File: src/rtl/semaforo_pkg.sv
// rtl/semaforo_pkg.sv - shared light codes, phase enum and timer width
package semaforo_pkg;

    localparam int TW = 8;

    localparam logic [2:0] VERDE_C    = 3'b100;
    localparam logic [2:0] AMARELO_C  = 3'b010;
    localparam logic [2:0] VERMELHO_C = 3'b001;

    typedef enum logic [2:0] {
        A_VERDE,
        A_AMARELO,
        LIMPA_AB,
        B_VERDE,
        B_AMARELO,
        LIMPA_BA
    } fase_t;

    function automatic logic [2:0] cor_a(input fase_t f);
        case (f)
            A_VERDE:   cor_a = VERDE_C;
            A_AMARELO: cor_a = AMARELO_C;
            default:   cor_a = VERMELHO_C;
        endcase
    endfunction

    function automatic logic [2:0] cor_b(input fase_t f);
        case (f)
            B_VERDE:   cor_b = VERDE_C;
            B_AMARELO: cor_b = AMARELO_C;
            default:   cor_b = VERMELHO_C;
        endcase
    endfunction

endpackage

File: src/rtl/fase_timer.sv
// rtl/fase_timer.sv - per-phase cycle counter with duration latched at phase entry
module fase_timer
    import semaforo_pkg::*;
(
    input  logic          clk,
    input  logic          rst,
    input  logic          load,
    input  logic [TW-1:0] dur,
    output logic [TW-1:0] cnt,
    output logic          fim
);

    logic [TW-1:0] dur_q;
    logic [TW-1:0] ultimo;

    always_ff @(posedge clk) begin
        if (rst || load) begin
            cnt   <= '0;
            dur_q <= dur;
        end else if (!fim) begin
            cnt <= cnt + 1'b1;
        end
    end

    // A zero duration behaves as one cycle, so the last count is 0 in both cases.
    always_comb begin
        ultimo = (dur_q == '0) ? '0 : dur_q - 1'b1;
        fim    = (cnt == ultimo);
    end

endmodule

File: src/rtl/escalonador_cruzamento.sv
// rtl/escalonador_cruzamento.sv - two-approach intersection phase scheduler
module escalonador_cruzamento
    import semaforo_pkg::*;
#(
    parameter logic [7:0] MIN_VERDE = 8'd2
) (
    input  logic          clk,
    input  logic          rst,
    input  logic          bt,
    input  logic [TW-1:0] t_verde_a,
    input  logic [TW-1:0] t_verde_b,
    input  logic [TW-1:0] t_amarelo,
    input  logic [TW-1:0] t_limpeza,
    output logic [2:0]    A,
    output logic [2:0]    B,
    output logic          espera
);

    fase_t         fase;
    fase_t         prox;
    fase_t         carga;
    logic [TW-1:0] cnt;
    logic [TW-1:0] dur_sel;
    logic [TW:0]   min_ef;
    logic          fim;
    logic          cedo;
    logic          avanca;

    fase_timer u_timer (
        .clk  (clk),
        .rst  (rst),
        .load (avanca),
        .dur  (dur_sel),
        .cnt  (cnt),
        .fim  (fim)
    );

    always_comb begin
        min_ef = (MIN_VERDE == 8'd0) ? 9'd1 : {1'b0, MIN_VERDE};
        cedo   = (fase == A_VERDE) && espera && (({1'b0, cnt} + 9'd1) >= min_ef);
        avanca = fim || cedo;

        case (fase)
            A_VERDE:   prox = A_AMARELO;
            A_AMARELO: prox = LIMPA_AB;
            LIMPA_AB:  prox = B_VERDE;
            B_VERDE:   prox = B_AMARELO;
            B_AMARELO: prox = LIMPA_BA;
            default:   prox = A_VERDE;
        endcase

        // Duration is taken for the phase being entered; reset always enters A green.
        carga = rst ? A_VERDE : prox;
        case (carga)
            A_VERDE:             dur_sel = t_verde_a;
            B_VERDE:             dur_sel = t_verde_b;
            A_AMARELO, B_AMARELO: dur_sel = t_amarelo;
            default:             dur_sel = t_limpeza;
        endcase
    end

    always_ff @(posedge clk) begin
        if (rst) begin
            fase   <= A_VERDE;
            A      <= VERDE_C;
            B      <= VERMELHO_C;
            espera <= 1'b0;
        end else begin
            if (avanca) begin
                fase <= prox;
                A    <= cor_a(prox);
                B    <= cor_b(prox);
            end
            // Leaving A green serves the request, even if the button is still held.
            if (fase == A_VERDE && avanca)
                espera <= 1'b0;
            else if (bt)
                espera <= 1'b1;
        end
    end

endmodule

File: config.mk
export PLATFORM = ihp-sg13g2
export DESIGN_NAME = escalonador_cruzamento
export DESIGN_NICKNAME = d
export VERILOG_FILES = /design/src/rtl/semaforo_pkg.sv /design/src/rtl/fase_timer.sv /design/src/rtl/escalonador_cruzamento.sv
export SDC_FILE = /design/constraint.sdc
export NUM_CORES = 1
export LEC_CHECK = 0
export BUFFER_PORTS_ARGS = -buffer_cell sg13g2_buf_2
export CAP_MARGIN = 20
export CELL_PAD_IN_SITES_DETAIL_PLACEMENT = 1
export CELL_PAD_IN_SITES_GLOBAL_PLACEMENT = 2
export CORE_MARGIN = 20
export CORE_UTILIZATION = 40
export DETAILED_ROUTE_END_ITERATION = 10
export GPL_TIMING_DRIVEN = 0
export PLACE_DENSITY = 0.92
export SKIP_LAST_GASP = 1
export SYNTH_ARGS = -nofsm -noshare
export SYNTH_HDL_FRONTEND = slang
export SYNTH_HIERARCHICAL = 1
export SYNTH_SLANG_ARGS = --single-unit
File: constraint.sdc
create_clock -name clk -period 3.64 [get_ports clk]
set_input_delay 0.728 -clock clk [delete_from_list [all_inputs] [get_ports clk]]
set_output_delay 0.728 -clock clk [all_outputs]
set_load 0.03 [all_outputs]
==> qor.csv, run 1 <==
stage,metric,value,unit
sta,relative slew slack,0.876,
grt,GR Util Metal2,0.168,
worst_setup_path,"Arr. time, crit path",3.42,ns
finish,number of antenna diodes,0,
synthesis,syn_area_per_cell,15.2,µm²
sta,Max Fclk,300,MHz
cts,CTS buffer count,5,
die,total core area,9300,µm²
cts,clock-pin slew on the worst setup and hold paths,0.05,ns
sta,Setup-failing EPs final,0,
die,Starting Density,0.418,
worst_setup_path,Crit path max-delay family,buffers and inverters,
sta,Tmin final,3.33,ns
cts,CTS Hold Bufs,0,
die,DIE WIDTH,139,µm
worst_setup_path,CP endpoint kind,flip-flop,
die,Die H,139,µm
die,Die ar.,19200,µm²
sta,RSZ-0062 raised after global routing,no,
synthesis,ys flop type,dfrbpq_1,
cts,Sink Count,26,
worst_setup_path,CP required,3.72,ns
synthesis,cell taking the most area after synthesis,dfrbpq_1,
synthesis,post-synthesis cell area,3890,µm²
worst_setup_path,startpoint types,flip-flop,
outcome,status,"finished, final reports clean",
sta,final worst-path cycle share,0.916,
cts,CTS tree,done,
detailed_routing,Pre-Repair DR Iteration Count,4,
cts,post-CTS setup buffers,0,
synthesis,register area share after synthesis,0.328,
cts,H-tree depth,2,
placed_design,IO Port Bufs,41,
detailed_routing,final wirelength,9220,µm
detailed_routing,via count,2139,
worst_setup_path,Crit Path Max Fanout,8,
power,leak pwr,0.280,µW
min_path,min-delay worst type,reg -> reg,
grt,initial antenna violation count,0,
placed_design,GPL Wtd Cong,0.499,
sta,Worst Tran Pin Value,0.310,ns
placed_design,pre-CTS setup slack,0.291,ns
synthesis,Seq cells post-synth,26,
synthesis,YS warnings,4,
cts,Clock Path Buffers,2,
die,number of well taps,0,
cts,Root Driver,buf_4,
grt,first-pass GRT wire length,14600,µm
synthesis,"Distinct cells, synth",39,
detailed_routing,via-per-instance ratio,6.18,
synthesis,Post-Syn Instances,256,
detailed_routing,drt drc,0,
synthesis,Synth top area share,0.328,
grt,largest net degree at the start of global routing,9,
synthesis,leading post-synthesis cells by cell area,"dfrbpq_1, mux2_1, o21ai_1",
finish,synthesis-to-finish area growth,19.6,%
sta,Final WS setup,0.306,ns
finish,# nets final,381,
die,# rows,25,
cts,Clock Latency Late Sink,0.20,ns
worst_setup_path,CP Cell Sequence,buf_16 -> buf_1 -> nor4_2 -> and2_1 -> and2_1 -> a221oi_1 -> nor4_2 -> buf_8 -> buf_1 -> buf_2 -> buf_1 -> inv_1 -> buf_1 -> nand2_1 -> or2_1 -> buf_4 -> buf_1 -> buf_4 -> buf_1 -> o21ai_1,
sta,"Slew Viols, Final",0,
synthesis,top post-synthesis cells by count,"dfrbpq_1, o21ai_1, a22oi_1",
power,pwr/cell area,190,nW/µm²
finish,share of layout cells above drive strength 1,0.249,
synthesis,most frequent cell after synthesis,dfrbpq_1,
grt,GR Layer Usage Metal3,0.105,
sta,Clock Skew,0.00376,ns
worst_setup_path,CP peak stage delay,0.32,ns
worst_setup_path,critical setup path kind,reg -> reg,
sta,Setup TNS,0,ns
grt,global routing's busiest layer,Metal2,
worst_setup_path,Bufs and invs on worst path,12,
grt,vias in the first global route,2337,
placed_design,Detail Placement HPWL,7680,µm
worst_setup_path,Crit path top cell by count,buf_1,
detailed_routing,initial drt markers,122,
worst_setup_path,slowest stage cell on the critical path,nor4_2,
sta,"Hold Violations, Final",0,
detailed_routing,WL/cell,26.6,µm
detailed_routing,Post-DRT Antenna Nets,0,
grt,Total GRT Usage,0.0662,
die,I/O pins,42,
power,Peak supply drop,1.59,mV
job,max_cap viols,0,
sta,pins over their fanout limit,0,
grt,GRT overflow,0,
grt,GR Layer Usage Metal4,0,
cts,# resized after CTS,0,
==> worst reg2reg max path, stage by stage (launching register included) <==
cell and delay, ns:
dfrbpq_1 0.21, buf_16 0.09, buf_1 0.14, nor4_2 0.32
and2_1 0.20, and2_1 0.12, a221oi_1 0.11, nor4_2 0.32
buf_8 0.16, buf_1 0.17, buf_2 0.13, buf_1 0.15
inv_1 0.07, buf_1 0.15, nand2_1 0.06, or2_1 0.08
buf_4 0.10, buf_1 0.20, buf_4 0.17, buf_1 0.21
o21ai_1 0.09
==> per-stage QoR <==
step	cells	instance area (µm²)	util	total power, µW	hold slack [ns]
floorplan	280	4060	-	684	0.306
global placement	321	4430	0.477	748	0.294
detailed placement	339	4570	0.491	767	0.299
CTS	346	4650	0.500	887	0.314
global route	346	4650	0.500	929	0.345
finish	346	4650	0.500	882	0.311
==> registers in the layout, indices dropped and copies added, names as in the netlist <==
register,flops
fase,3
B,3
A,3
u_timer/dur_q,8
espera,1
u_timer/cnt,8
==> cell usage in the layout (no fill, tap or decap), types with 7 or more instances in the layout <==
master / n
nand4_1: 11
nor2_1: 12
nand2_1: 12
mux2_1: 12
a22oi_1: 14
a21oi_1: 10
inv_1: 11
buf_4: 10
and3_1: 12
dfrbpq_1: 26
nand3_1: 12
nand2b_1: 12
buf_2: 46
tiehi: 26
buf_1: 22
o21ai_1: 22
or3_2: 7
a21oi_2: 7
a221oi_1: 11
==> cell type report <==
| type | count | area, µm² |
|---|---|---|
| Timing Repair Buffer | 59 | 503 |
| Tie cell | 26 | 189 |
| Sequential cell | 26 | 1270 |
| Clock inverter | 2 | 10.9 |
| Clock buffer | 5 | 72.6 |
| Fill cell | 688 | 4650 |
| Inverter | 10 | 56.2 |
| Multi-Input combinational cell | 198 | 2210 |
| Buffer | 20 | 332 |
==> routing by layer <==
layer | part of all wire | routed length (µm) | vias up
Metal2 | 0.54 | 4950 | 971
Metal3 | 0.44 | 4030 | 50
Metal4 | 0.026 | 242 | 0
Metal5 | 0 | 0 | -
Metal1 | - | - | 1118
==> report_power, final <==
part,switching (µW),internal (µW),total (µW)
Clock,66.7,52.6,119
Combinational,150,146,296
Sequential,30.3,437,467
Total,247,635,882
==> final timing paths <==
kind	start	to	slack [ns]	depth (start not counted)
worst min register to register	B[1]	B[1]	0.31	2
worst max register to register	u_timer/dur_q[1]	u_timer/dur_q[7]	0.31	20
worst max-delay path	u_timer/dur_q[1]	u_timer/dur_q[7]	0.31	20
worst min-delay path	B[1]	B[1]	0.31	2
==> cell families (layout without fill, tap and decap cells) <==
family / Yosys count / after routing / synth area share
AND/OR/NAND/NOR: 113 / 113 / 0.299
other: 2 / 26 / 0.00373
XOR/XNOR: 4 / 4 / 0.0149
flip-flops: 26 / 26 / 0.328
AO/OA/AOI/OAI: 68 / 68 / 0.194
multiplexers: 13 / 13 / 0.0611
buffers and inverters: 30 / 96 / 0.0999
Note: power is estimated with default switching activity, not from simulation.
==> inputs of run 2 (changes only) <==
Settings changed: MAX_ROUTING_LAYER from default to Metal4, SKIP_CTS_REPAIR_TIMING from default to 1.
==> run 2 against run 1 <==
Wire length fell by 0.11%. Worst setup slack got worse by 0.026 ns. Register-to-register slack got worse by 0.03 ns. Via count fell by 0.51%. Clock skew rose by 0.0016 ns. Highest routed layer unchanged. Total power barely moved.
==> qor.csv, run 2 (synthesized netlist as in run 1, its figures left out) <==
stage,metric,value,unit,change
finish,"commonest non-fill, non-tap cell in the layout",buf_2,,
finish,synthesis-to-finish area growth,19.6,%,unchanged
worst_setup_path,FF-to-FF path depth,20,,unchanged
detailed_routing,initial drt markers,109,,-11%
finish,share of layout cells above drive strength 1,0.249,,unchanged
grt,Total GRT Usage,0.0924,,+0.0262
finish,fill count,688,,unchanged
cts,Root Driver,buf_4,,
sta,Worst Tran Pin Value,0.307,ns,-0.00358 ns
outcome,status,"finished, final reports clean",,
worst_setup_path,CP Cell Sequence,buf_16 -> buf_1 -> nor4_2 -> and2_1 -> and2_1 -> a221oi_1 -> nor4_2 -> buf_8 -> buf_1 -> buf_2 -> buf_1 -> inv_1 -> buf_1 -> nand2_1 -> or2_1 -> buf_4 -> buf_1 -> buf_4 -> buf_1 -> o21ai_1,,
power,sequential power share,0.530,,about the same
cts,Sink Count,26,,unchanged
cts,Clock Latency Late Sink,0.20,ns,about the same
grt,largest net degree at the start of global routing,9,,unchanged
die,I/O pins,42,,unchanged
placed_design,placed cell areas,4570,µm²,unchanged
finish,biggest regs,"u_timer/cnt: 8 flops, u_timer/dur_q: 8 flops",,
sta,pins over their fanout limit,0,,unchanged
finish,"commonest non-fill, non-tap cells in the layout","buf_2, dfrbpq_1, tiehi, buf_1, o21ai_1",,
sta,"Slew Viols, Final",0,,unchanged
power,pwr/cell area,190,nW/µm²,about the same
detailed_routing,routed length on Metal2,5010,µm,+1.1%
die,total core area,9300,µm²,unchanged
sta,Clock Skew,0.00540,ns,+0.00163 ns
worst_setup_path,startpoint types,flip-flop,,
placed_design,GPL Wtd Cong,0.616,,+23%
cts,Clock Path Buffers,2,,unchanged
worst_setup_path,Bufs and invs on worst path,12,,unchanged
detailed_routing,Post-DRT Antenna Nets,0,,unchanged
worst_setup_path,slowest stage cell on the critical path,nor4_2,,
detailed_routing,via count,2128,,-0.51%
detailed_routing,WL Metal4,168,µm,-31%
worst_setup_path,CP endpoint kind,flip-flop,,
detailed_routing,Metal3 wire length,4040,µm,+0.25%
grt,first-pass GRT wire length,14600,µm,about the same
grt,GRT overflow,0,,unchanged
min_path,min-delay worst type,reg -> reg,,
worst_setup_path,Crit path max-delay family,buffers and inverters,,
sta,relative slew slack,0.878,,+0.00143
power,Internal,635,µW,about the same
detailed_routing,Pre-Repair DR Iteration Count,5,,+1
job,max_cap viols,0,,unchanged
die,number of well taps,0,,unchanged
sta,RSZ-0062 raised after global routing,no,,
worst_setup_path,Crit Path Max Fanout,8,,unchanged
cts,clock-pin slew on the worst setup and hold paths,0.05,ns,about the same
sta,"Hold Violations, Final",0,,unchanged
min_path,Hold Path Cell Cnt,2,,unchanged
sta,Max Fclk,298,MHz,-0.77%
cts,CTS tree,done,,
sta,Setup TNS,0,ns,unchanged
worst_setup_path,Crit path top cell by count,buf_1,,
worst_setup_path,critical setup path kind,reg -> reg,,
finish,# nets final,381,,unchanged
power,Logic pwr share,0.334,,about the same
sta,worst hold slack,0.313,ns,+0.00161 ns
power,clock power share,0.136,,about the same
sta,final worst-path cycle share,0.923,,+0.00710
grt,vias in the first global route,2345,,+0.34%
die,Die ar.,19200,µm²,unchanged
placed_design,IO Port Bufs,41,,unchanged
cts,H-tree depth,2,,unchanged
grt,initial antenna violation count,0,,unchanged
detailed_routing,WL/cell,26.6,µm,-0.11%
cts,CTS buffer count,5,,unchanged
detailed_routing,final wirelength,9210,µm,-0.11%
die,DIE WIDTH,139,µm,unchanged
die,Starting Density,0.418,,unchanged
power,Peak supply drop,1.60,mV,+0.19%
die,Die H,139,µm,unchanged
finish,post-route cell area,4650,µm²,unchanged
sta,Setup-failing EPs final,0,,unchanged
worst_setup_path,CP peak stage delay,0.32,ns,about the same
worst_setup_path,CP required,3.72,ns,about the same
power,Switch Pwr,246,µW,-0.26%
worst_setup_path,"Arr. time, crit path",3.44,ns,+0.02 ns
placed_design,Detail Placement HPWL,7680,µm,unchanged
power,sw frac,0.279,,-0.000502
detailed_routing,via-per-instance ratio,6.15,,-0.51%
worst_setup_path,Crit path depth,20,,unchanged
sta,Tmin final,3.36,ns,+0.0258 ns
die,# rows,25,,unchanged
detailed_routing,drt drc,0,,unchanged
power,leak pwr,0.280,µW,unchanged
finish,number of antenna diodes,0,,unchanged
## run 2: cell counts in the layout (fill, tap and decap cells not counted)
Identical to the previous run, type by type.
## run 2: worst register-to-register path, delay by kind of cell (launching register included)
family / cells / stage delay [ns]
buffers and inverters: 12 / 1.74
AND/OR/NAND/NOR: 6 / 1.11
AO/OA/AOI/OAI: 2 / 0.21
flip-flops: 1 / 0.21
## run 2: final cells by class
class	instances	area (µm²)	area share
Clock inverter	2	10.9	0.00234
Multi-Input combinational cell	198	2210	0.476
Buffer	20	332	0.0714
Timing Repair Buffer	59	503	0.108
Tie cell	26	189	0.0406
Inverter	10	56.2	0.0121
Sequential cell	26	1270	0.274
Clock buffer	5	72.6	0.0156
## run 2: routing by layer
metal | part of all wire | global-route usage
Metal5 | 0 | -
Metal4 | 0.018 | 0
Metal3 | 0.44 | 0.105
Metal2 | 0.54 | 0.169
## run 2: power groups by stage
| stage | Sequential [µW] | Clock (µW) | Combinational (µW) |
|---|---|---|---|
| finish | 467 | 120 | 295 |
| global placement | 472 | 0 | 276 |
| global route | 471 | 135 | 323 |
| detailed placement | 474 | 0 | 293 |
| CTS | 468 | 124 | 294 |
| floorplan | 471 | 0 | 213 |
## run 2: final timing paths
check,from,endpoint,slack (ns)
worst min register to register,B[1],B[1],0.31
worst max-delay path,u_timer/dur_q[1],u_timer/dur_q[7],0.28
worst min-delay path,B[1],B[1],0.31
worst max register to register,u_timer/dur_q[1],u_timer/dur_q[7],0.28
## run 2: per-stage QoR
step / instances / util / setup WS (ns) / total power [µW]
detailed placement: 339 / 0.491 / 0.291 / 767
finish: 346 / 0.500 / 0.280 / 882
global placement: 321 / 0.477 / 1.27 / 748
global route: 346 / 0.500 / 0.0113 / 930
floorplan: 280 / - / 1.64 / 684
CTS: 346 / 0.500 / 0.272 / 887
